<file path="src/rtl/prco_fetch.sv">
// prco_fetch: instruction fetch unit driving the decoder fetch/issue handshake.
// Ports:
//   i_clk, i_reset (async, active-low)      clock and reset
//   i_en, i_fetch, i_halt                   enable, decoder fetch request, halt
//   i_jmp_en, i_jmp_addr                    PC redirect strobe and target
//   q_mem_addr, q_mem_re, i_mem_data        instruction memory read port
//   q_instr, q_ce, q_pc                     issued word, issue strobe, its address
//   q_busy                                  memory read outstanding
module prco_fetch #(
  parameter int PC_W = 16,
  parameter logic [PC_W-1:0] RESET_PC = '0,
  parameter int MEM_LAT = 1
) (
  input  logic            i_clk,
  input  logic            i_reset,
  input  logic            i_en,
  input  logic            i_fetch,
  input  logic            i_halt,
  input  logic            i_jmp_en,
  input  logic [PC_W-1:0] i_jmp_addr,
  output logic [PC_W-1:0] q_mem_addr,
  output logic            q_mem_re,
  input  logic [15:0]     i_mem_data,
  output logic [15:0]     q_instr,
  output logic            q_ce,
  output logic [PC_W-1:0] q_pc,
  output logic            q_busy
);
  localparam logic [2:0] S_BOOT  = 3'd0;
  localparam logic [2:0] S_REQ   = 3'd1;
  localparam logic [2:0] S_WAIT  = 3'd2;
  localparam logic [2:0] S_ISSUE = 3'd3;
  localparam logic [2:0] S_HOLD  = 3'd4;
  localparam logic [2:0] S_HALT  = 3'd5;
  localparam logic [1:0] LAT_LD  = 2'(MEM_LAT - 1);
  logic [2:0]      st_q, st_d;
  logic [PC_W-1:0] pc_q, pc_d, qpc_q, qpc_d;
  logic [15:0]     instr_q, instr_d;
  logic [1:0]      cnt_q, cnt_d;
  always_comb begin
    st_d    = st_q;
    pc_d    = pc_q;
    qpc_d   = qpc_q;
    instr_d = instr_q;
    cnt_d   = cnt_q;
    case (st_q)
      S_BOOT:  st_d = i_en ? S_REQ : S_BOOT;
      S_REQ: begin
        st_d  = S_WAIT;
        cnt_d = LAT_LD;
      end
      S_WAIT:
        if (cnt_q != 2'd0) cnt_d = cnt_q - 2'd1;
        else begin
          instr_d = i_mem_data;
          qpc_d   = pc_q;
          pc_d    = pc_q + PC_W'(1);
          st_d    = S_ISSUE;
        end
      S_ISSUE: st_d = S_HOLD;
      S_HOLD:  st_d = i_fetch ? (i_en ? S_REQ : S_BOOT) : S_HOLD;
      S_HALT:  st_d = S_HALT;
      default: st_d = S_BOOT;
    endcase
    // A redirect while a read is in flight (REQ or WAIT) throws the word away
    // and re-requests from the new target; elsewhere it only moves the pc.
    if (i_jmp_en && st_q != S_HALT) begin
      pc_d = i_jmp_addr;
      if (st_q == S_REQ || st_q == S_WAIT) begin
        st_d    = S_REQ;
        instr_d = instr_q;
        qpc_d   = qpc_q;
      end
    end
    if (i_halt) st_d = S_HALT;
  end
  always_ff @(posedge i_clk or negedge i_reset)
    if (!i_reset) begin
      st_q    <= S_BOOT;
      pc_q    <= RESET_PC;
      qpc_q   <= '0;
      instr_q <= '0;
      cnt_q   <= '0;
    end else begin
      st_q    <= st_d;
      pc_q    <= pc_d;
      qpc_q   <= qpc_d;
      instr_q <= instr_d;
      cnt_q   <= cnt_d;
    end
  // Strobes decode straight from state so the async reset clears them at once.
  assign q_mem_re   = st_q == S_REQ;
  assign q_mem_addr = q_mem_re ? pc_q : '0;
  assign q_ce       = st_q == S_ISSUE;
  assign q_busy     = st_q == S_REQ || st_q == S_WAIT;
  assign q_instr    = instr_q;
  assign q_pc       = qpc_q;
endmodule

</file>
<file path="config.mk">
export PLATFORM = asap7
export DESIGN_NAME = prco_fetch
export DESIGN_NICKNAME = d
export VERILOG_FILES = /design/src/rtl/prco_fetch.sv
export SDC_FILE = /design/constraint.sdc
export NUM_CORES = 1
export LEC_CHECK = 0
export BUFFER_PORTS_ARGS = -buffer_cell BUFx2_ASAP7_75t_R
export CAP_MARGIN = 20
export CORE_MARGIN = 1
export CORE_UTILIZATION = 54
export CORNER = BC
export DETAILED_ROUTE_END_ITERATION = 7
export GPL_TIMING_DRIVEN = 1
export PLACE_DENSITY_LB_ADDON = 0.15
export SYNTH_ARGS = -nofsm -noshare
export SYNTH_HDL_FRONTEND = slang
export SYNTH_SLANG_ARGS = --single-unit
</file>
<file path="constraint.sdc">
# times in ps, capacitances in fF
create_clock -name i_clk -period 240 [get_ports i_clk]
set_input_delay 36 -clock i_clk [delete_from_list [all_inputs] [get_ports i_clk]]
set_output_delay 36 -clock i_clk [all_outputs]
set_load 5 [all_outputs]
</file>
==> results of run 1 <==
==> placed cells by master, fill, tap and decap left out, drive strengths merged, types with 6 or more instances in the layout <==
master     synthesis  layout
NAND2              9       9
AND3              21      21
OAI21              7       7
OA21              20      20
OR3                6       6
AO21              30      30
AO32               9       9
DFFASRHQN         53      53
INV               53      55
NOR2              22      22
TIEHI              1      53
AO221             11      11
BUF               25     107
AND2               7       7
OR4                6       6
==> registers in the layout (all words and copies together), names as in the netlist <==
| name | flops |
|---|---|
| q_pc | 16 |
| cnt_q | 2 |
| st_q | 3 |
| pc_q | 16 |
| q_instr | 16 |
==> what timing repair did <==
item | CTS | global route
resized for setup | 0 | 2
setup endpoints to repair | 17 | 17
setup buffers | 1 | 0
==> cells by family after synthesis <==
| family | synth area share |
|---|---|
| AND/OR/NAND/NOR | 0.182 |
| AO/OA/AOI/OAI | 0.239 |
| flip-flops | 0.472 |
| XOR/XNOR | 0.00377 |
| buffers and inverters | 0.102 |
| other | 0.00103 |
==> worst paths after layout <==
path | from | endpoint | slack (ps) | cells after the start
worst max register to register | st_q[2]$_DFF_PN0_ | pc_q[10]$_DFFE_PN0P_ | 19 | 5
worst max-delay path | st_q[2]$_DFF_PN0_ | q_mem_addr[12] | 9 | 5
min in group asynchronous | i_reset | q_pc[7]$_DFFE_PN0P_ | 19 | 1
worst min register to register | q_pc[0]$_DFFE_PN0P_ | q_pc[0]$_DFFE_PN0P_ | 40 | 1
max in group asynchronous | i_reset | pc_q[2]$_DFFE_PN0P_ | 176 | 1
worst min-delay path | i_jmp_addr[12] | pc_q[12]$_DFFE_PN0P_ | 2 | 3
==> final cells by class <==
type	instances	area share
clock inverters	2	0.00303
repair buffers	101	0.143
clock buffers	6	0.0102
well taps	64	0.0352
flip-flops and latches	53	0.379
tie cells	53	0.0438
inverters	53	0.0440
multi-input cells	176	0.341
==> per-layer routing <==
layer,wire (um),track usage,vias up
M7,0,0,-
M6,0,0,0
M5,54,0.0392,0
M4,121,0.0294,59
M3,416,0.173,297
M2,319,0.226,1787
M1,-,-,1264
==> report_power, final <==
part	internal, uW	total [uW]	switching (uW)	leakage (uW)
clock network	53.0	163	109	0.000484
registers	304	381	77.5	0.00564
logic	92.6	203	111	0.0207
==> worst max-delay path, stage by stage (launching register included) <==
cell         delay [ps]
DFFASRHQNx1          49
INVx1                16
OR3x1                24
BUFx4f               24
NOR2x1               11
BUFx2                21
==> through the flow <==
step / total power [uW] / utilization / hold slack, ps / worst slack (ps) / instance area, um2
floorplan: 542 / - / 19.1 / 27.1 / 44.8
global placement: 586 / 0.686 / 40.0 / 28.6 / 52.1
detailed placement: 588 / 0.686 / 39.7 / 26.0 / 52.1
CTS: 745 / 0.696 / 1.93 / 0.488 / 52.9
global route: 767 / 0.697 / 0.0314 / 2.43 / 53.0
finish: 747 / 0.697 / 1.71 / 8.94 / 53.0
==> impl_metrics.json, run 1 <==
{
  "post-route-period-util": 0.963,
  "first_global_vias": 3010,
  "h-tree-depth": 2,
  "cts_buffer_depth": 2,
  "rsz0062_at_grt": "false",
  "leakage_uw": 0.0268,
  "globalRouteOverflowTotal": 0,
  "cts_buffers": 5,
  "dieArea_um2": 118,
  "synth_top_area_cell": "DFFASRHQNx1",
  "p_per_area_nw_per_um2": 14100,
  "synth_async_sr_flop_share": 1.00,
  "start_util": 0.560,
  "ys.flop_type": "DFFASRHQNx1",
  "endpoint_kind": "primary output",
  "cp_max_fo": 17,
  "drv_cap": 0,
  "route.vias.total": 3407,
  "slew_viol_final": 0,
  "hp-class": "input port to flop",
  "wl_um": 912,
  "die_x_um": 10.9,
  "drt_iter0_drc": 106,
  "syn_inst": 308,
  "clock_sinks": 53,
  "crit_type": "flop to primary output",
  "status": "finished clean",
  "finalNonFillerCells": 508,
  "avgRoutedWirePerCell_um": 1.80,
  "critical_path_required_ps": 204,
  "regArea_um2": 20.1,
  "tritoncts": "done",
  "synth_area_leaders": "DFFASRHQNx1 (47%), AO21x1 (6.2%), INVx1 (5.4%)",
  "cp.arrival_ps": 195,
  "dp.cells": 499,
  "clock_skew_ps": 4.44,
  "synth_cell_type_count": 32,
  "drc": 0,
  "layout.nets": 481,
  "ir_drop_v": 0.00454,
  "synth-seq-cells": 53,
  "clock.fmax_ghz": 4.33,
  "core.rowCount": 32,
  "diodes": 0,
  "firstDrtPassIters": 4,
  "detail-route-antenna-nets": 0,
  "cts.clk_slew.worst_paths_ps": 36,
  "track_usage": 0.0947,
  "slew_headroom": 0.429,
  "critPathLaunchType": "flop",
  "grt_max_degree": 54,
  "min_period_ps": 231,
  "worst_pin_slew_ps": 183,
  "fp.dieH_um": 10.9,
  "dp_hpwl_um": 672,
  "hold_viol_final": 0,
  "via_per_inst": 6.71,
  "fin_tns_setup_ps": 0,
  "cts_root_buffer": "BUFx2",
  "clk_latency_ps": 44,
  "place_congestion": 0.538,
  "cts_hold_buffers": 0,
  "synth_area_um2": 42.6,
  "ios": 89,
  "setup_violations": 0,
  "portBuffers": 88,
  "grt_first_pass_wirelength_um": 1470,
  "yosys-top-cells-count": "DFFASRHQNx1 (53), INVx1 (53), AO21x1 (30), NOR2x1 (22), AND3x1 (21)",
  "yosysWarnings": 1,
  "netlist.area_leader.share": 0.472,
  "ys_seq_area_frac": 0.472,
  "syn_area_per_cell_um2": 0.138,
  "fill_cells": 430,
  "design.core.area_um2": 76.0,
  "drive_gt1_frac": 0.331,
  "syn2layout_area_growth_pct": 24.5,
  "multi_input_area_um2": 18.1
}
(Power assumes the default switching activity.)
==> run 2, diff against run 1 <==
--- a/config.mk
+++ b/config.mk
@@ -8,11 +8,12 @@
 export BUFFER_PORTS_ARGS = -buffer_cell BUFx2_ASAP7_75t_R
 export CAP_MARGIN = 20
 export CORE_MARGIN = 1
-export CORE_UTILIZATION = 54
+export CORE_UTILIZATION = 35
 export CORNER = BC
 export DETAILED_ROUTE_END_ITERATION = 7
 export GPL_TIMING_DRIVEN = 1
 export PLACE_DENSITY_LB_ADDON = 0.15
+export REMOVE_ABC_BUFFERS = 1
 export SYNTH_ARGS = -nofsm -noshare
 export SYNTH_HDL_FRONTEND = slang
 export SYNTH_SLANG_ARGS = --single-unit
==> run 2 against run 1 <==
Net effect:
- sequential power about the same
- setup slack worse by 0.82 ps
- first-iteration DRC count down 18%
- fmax down 0.35%
- critical path type unchanged
- largest cell class unchanged
- global-route usage down 2.3 points
- critical endpoint is now q_mem_addr[5]
- critical path depth is 1 lower
- wire length up 8.4%
- via count is essentially flat
- sequential share of layout area fell by 0.44 points
- clock power grew 13%
==> impl_metrics.json, run 2 (synthesis gave the netlist of run 1 again) <==
{
  "dieArea_um2": 170,
  "max_stage_delay_ps": 64,
  "final_cell_mix": "BUFx2 (88), INVx1 (53), DFFASRHQNx1 (53), TIEHIx1 (53), AO21x1 (30)",
  "hp-class": "input port to flop",
  "layout.nets": 482,
  "cts_hold_buffers": 0,
  "cpLargestDelayFamily": "flip-flops",
  "syn2layout_area_growth_pct": 25.9,
  "clk_latency_ps": 45,
  "fp.dieH_um": 13.0,
  "wl_m3_um": 443,
  "start_util": 0.359,
  "rsz0062_at_grt": "false",
  "firstDrtPassIters": 2,
  "diodes": 0,
  "wl_um": 989,
  "route.vias.total": 3409,
  "cts_root_buffer": "BUFx4",
  "portBuffers": 88,
  "die_x_um": 13.0,
  "cp.arrival_ps": 196,
  "worstHoldStart": "i_jmp_addr[3]",
  "placed_area_um2": 52.7,
  "drt_iter0_drc": 87,
  "p_per_area_nw_per_um2": 14300,
  "rr_worst_depth": 4,
  "wl_m4_um": 105,
  "avgRoutedWirePerCell_um": 1.89,
  "cts_buffer_depth": 2,
  "globalRouteOverflowTotal": 0,
  "track_usage": 0.0714,
  "m2_length_um": 408,
  "r2r-start": "st_q[0]$_DFF_PN0_",
  "dp.cells": 516,
  "holdPathEnd": "pc_q[3]$_DFFE_PN0P_",
  "drc": 0,
  "crit_type": "flop to primary output",
  "grt_max_degree": 54,
  "grt_first_pass_wirelength_um": 1550,
  "tritoncts": "done",
  "min_path_cells": 2,
  "finalNonFillerCells": 524,
  "dp_hpwl_um": 710,
  "ir_drop_v": 0.00424,
  "clock.fmax_ghz": 4.31,
  "slowest_stage": "DFFASRHQNx1",
  "design.core.area_um2": 118,
  "via_per_inst": 6.51,
  "final_common_cell": "BUFx2",
  "critical_path_required_ps": 204,
  "cts_buffers": 5,
  "drv_cap": 0,
  "crit_chain": "OR3x1 > BUFx3 > NOR2x1 > BUFx2",
  "post-route-period-util": 0.966,
  "clock_sinks": 53,
  "critPathLaunchType": "flop",
  "finalInstanceArea_um2": 53.6,
  "reg2reg_slack_ps": 31,
  "first_global_vias": 3084,
  "h-tree-depth": 2,
  "critPathBufInv": 2,
  "ios": 89,
  "core.rowCount": 40,
  "setup_violations": 0,
  "drive_gt1_frac": 0.329,
  "hold_viol_final": 0,
  "endpoint_kind": "primary output",
  "slew_headroom": 0.437,
  "fin_tns_setup_ps": 0,
  "rr_endpoint": "pc_q[1]$_DFFE_PN0P_",
  "worst_pin_slew_ps": 180,
  "min_period_ps": 232,
  "cts.clk_slew.worst_paths_ps": 21,
  "cp_max_fo": 10,
  "detail-route-antenna-nets": 0,
  "leakage_uw": 0.0271,
  "clock_skew_ps": 3.89,
  "place_congestion": 0.543,
  "slew_viol_final": 0,
  "status": "finished clean"
}
[run 2: changes by cell type in the layout (fill, tap and decap cells not counted)]
cell,change
BUFx2,-5
INVx2,-1
BUFx4,+5
BUFx12,+1
BUFx4f,-1
BUFx3,+2
BUFx8,-1
INVx1,+1
INVx4,-1
[run 2: how the worst max path moves through the flow]
stage / to / start / cells after the start / slack (ps)
floorplan: pc_q[12]$_DFFE_PN0P_ / st_q[0]$_DFF_PN0_ / 4 / -57
global placement: pc_q[3]$_DFFE_PN0P_ / st_q[2]$_DFF_PN0_ / 6 / 38
detailed placement: pc_q[3]$_DFFE_PN0P_ / st_q[2]$_DFF_PN0_ / 6 / 36
CTS: q_mem_addr[5] / st_q[0]$_DFF_PN0_ / 4 / 9
global route: q_mem_addr[5] / st_q[1]$_DFF_PN0_ / 5 / 3
finish: q_mem_addr[5] / st_q[0]$_DFF_PN0_ / 4 / 8
[run 2: report_power, final]
group	internal (uW)	total, uW	switching (uW)
Clock	80.8	185	104
Sequential	303	380	76.2
Combinational	92.5	202	110
[run 2: layout make-up]
type	instances	area, um2
sequential	53	20.1
tie	53	2.32
inverter	53	2.32
timing repair buffer	102	7.64
clock buffer	6	0.744
clock inverter	1	0.0729
fill	697	64.8
tap	80	2.33
multi-input combinational	176	18.1
[run 2: per-stage QoR]
step,util,total power (uW),hold WS [ps],setup slack [ps]
after global placement,0.445,587,39.4,38.2
after detailed placement,0.445,589,40.2,35.7
final,0.453,767,3.79,8.12
after global routing,0.453,795,2.30,3.16
after CTS,0.453,772,3.31,9.01
after floorplan,-,521,19.1,-56.8
[run 2: what timing repair did]
action,in CTS,in global routing
setup buffers,1,0
setup endpoints to repair,17,0
resized for setup,0,0
[run 2: per-layer routing]
| layer | track usage | vias to the layer above | share of wire |
|---|---|---|---|
| M1 | - | 1265 | - |
| M2 | 0.178 | 1895 | 0.41 |
| M3 | 0.132 | 210 | 0.45 |
| M4 | 0.0246 | 39 | 0.11 |
| M5 | 0.0171 | 0 | 0.031 |
| M6 | 0 | 0 | 0 |
| M7 | 0 | - | 0 |
==> run 3, diff against run 2 <==
==> constraint.sdc (replaced) <==
# times in ps, capacitances in fF
create_clock -name i_clk -period 280 [get_ports i_clk]
set_input_delay 42 -clock i_clk [delete_from_list [all_inputs] [get_ports i_clk]]
set_output_delay 42 -clock i_clk [all_outputs]
set_load 5 [all_outputs]
==> run 3 against run 2 <==
Net effect:
- setup slack improved by 6.2 ps
- die area unchanged
- non-clock buffer count is 6 lower
- clock power fell by 7%
- flip-flop and latch count did not move
- sequential power fell by 11%
- critical path depth rose by 1
- total power shrank 13%
- critical endpoint is now q_mem_addr[15]
- via count decreased by 2.9%
- core utilization down 0.34 points
- register-to-register slack gained 18 ps
==> impl_metrics.json, run 3 (synthesis gave the netlist of run 1 again) <==
{
  "tritoncts": "done",
  "slew_headroom": 0.439,
  "setup_ws_ps": 14.3,
  "slew_viol_final": 0,
  "die_x_um": 13.0,
  "layout.nets": 476,
  "status": "finished clean",
  "drive_gt1_frac": 0.321,
  "cts_hold_buffers": 0,
  "via_per_inst": 6.38,
  "cts_buffer_depth": 2,
  "critical_path_required_ps": 238,
  "start_util": 0.359,
  "cts.clk_slew.worst_paths_ps": 24,
  "placed_area_um2": 52.3,
  "clock_skew_ps": 3.20,
  "postLayoutCoreUtil": 0.449,
  "drv_cap": 0,
  "detail-route-antenna-nets": 0,
  "place_congestion": 0.532,
  "cp_max_fo": 10,
  "h-tree-depth": 2,
  "leakage_uw": 0.0266,
  "critPathLaunchType": "flop",
  "avgRoutedWirePerCell_um": 1.93,
  "drc": 0,
  "fill_cells": 664,
  "track_usage": 0.0712,
  "dp.cells": 511,
  "clock.fmax_ghz": 3.76,
  "final_common_cell": "BUFx2",
  "rsz0062_at_grt": "false",
  "first_global_vias": 3055,
  "cp.arrival_ps": 224,
  "cts_buffers": 5,
  "dp_hpwl_um": 706,
  "wl_um": 1000,
  "worst_pin_slew_ps": 180,
  "setup_violations": 0,
  "clk_latency_ps": 45,
  "final_cell_mix": "BUFx2 (88), INVx1 (53), DFFASRHQNx1 (53), TIEHIx1 (53), AO21x1 (30)",
  "endpoint_kind": "primary output",
  "dieArea_um2": 170,
  "hp-class": "input port to flop",
  "portBuffers": 88,
  "syn2layout_area_growth_pct": 25.0,
  "firstDrtPassIters": 4,
  "design.core.area_um2": 118,
  "ios": 89,
  "diodes": 0,
  "globalRouteOverflowTotal": 0,
  "finalNonFillerCells": 519,
  "finalInstanceArea_um2": 53.2,
  "p_per_area_nw_per_um2": 12500,
  "fp.dieH_um": 13.0,
  "ir_drop_v": 0.00463,
  "cts_setup_buffers": 0,
  "hold_viol_final": 0,
  "grt_first_pass_wirelength_um": 1550,
  "core.rowCount": 40,
  "post_cts_resized": 0,
  "post-route-period-util": 0.949,
  "route.vias.total": 3309,
  "dp_slack_ps": 53.2,
  "cts_root_buffer": "BUFx4",
  "min_period_ps": 266,
  "grt_max_degree": 54,
  "crit_type": "flop to primary output",
  "clock_sinks": 53,
  "drt_iter0_drc": 99
}
## run 3: cell count changes in the layout (fill, tap and decap cells not counted), sizes merged
cell | previous run | this run
INV | 54 | 55
BUF | 108 | 102
## run 3: where the power goes
| part | leakage (uW) | switching, uW | internal [uW] |
|---|---|---|---|
| clock network | 0.000756 | 99.6 | 72.8 |
| registers | 0.00564 | 77.7 | 260 |
| logic | 0.0202 | 81.0 | 72.8 |
| total | 0.0266 | 258 | 406 |
## run 3: layout make-up
type                    instances  area (um2)  share of cell area
tie cells                      53        2.32              0.0436
repair buffers                 96        7.12               0.134
multi-input cells             176        18.1               0.340
well taps                      80        2.33              0.0439
inverters                      53        2.32              0.0436
clock inverters                 2       0.190             0.00356
flip-flops and latches         53        20.1               0.378
clock buffers                   6       0.744              0.0140
## run 3: path summary, 6_finish.rpt
check	start	to	slack (ps)	cells past startpoint
worst max register to register	st_q[2]$_DFF_PN0_	pc_q[11]$_DFFE_PN0P_	49	4
min in group asynchronous	i_reset	q_instr[6]$_DFFE_PN0P_	29	1
worst max-delay path	st_q[1]$_DFF_PN0_	q_mem_addr[15]	14	5
max in group asynchronous	i_reset	st_q[1]$_DFF_PN0_	216	1
worst min-delay path	i_jmp_addr[8]	pc_q[8]$_DFFE_PN0P_	7	2
worst min register to register	q_pc[0]$_DFFE_PN0P_	q_pc[0]$_DFFE_PN0P_	40	1
## run 3: metrics by stage
step / power, uW / hold WS [ps] / setup TNS (ps)
2_1_floorplan: 446 / 25.1 / -51.3
5_1_grt: 686 / 5.49 / 0
6_report: 664 / 7.16 / 0
3_3_place_gp: 496 / 39.7 / 0
3_5_place_dp: 498 / 39.8 / 0
4_1_cts: 666 / 7.22 / 0
## run 3: routing by layer
metal | up-vias | wire length, um | GRT usage
M7 | - | 0 | 0
M6 | 0 | 0 | 0
M5 | 0 | 32 | 0.0175
M4 | 41 | 95 | 0.0227
M3 | 189 | 455 | 0.138
M2 | 1825 | 421 | 0.172
M1 | 1254 | - | -
## run 3: critical path, stage by stage, from the launching register on
cell         delay, ps
DFFASRHQNx1         62
INVx1               29
OR3x1               29
BUFx3               24
NOR2x1              10
BUFx2               20
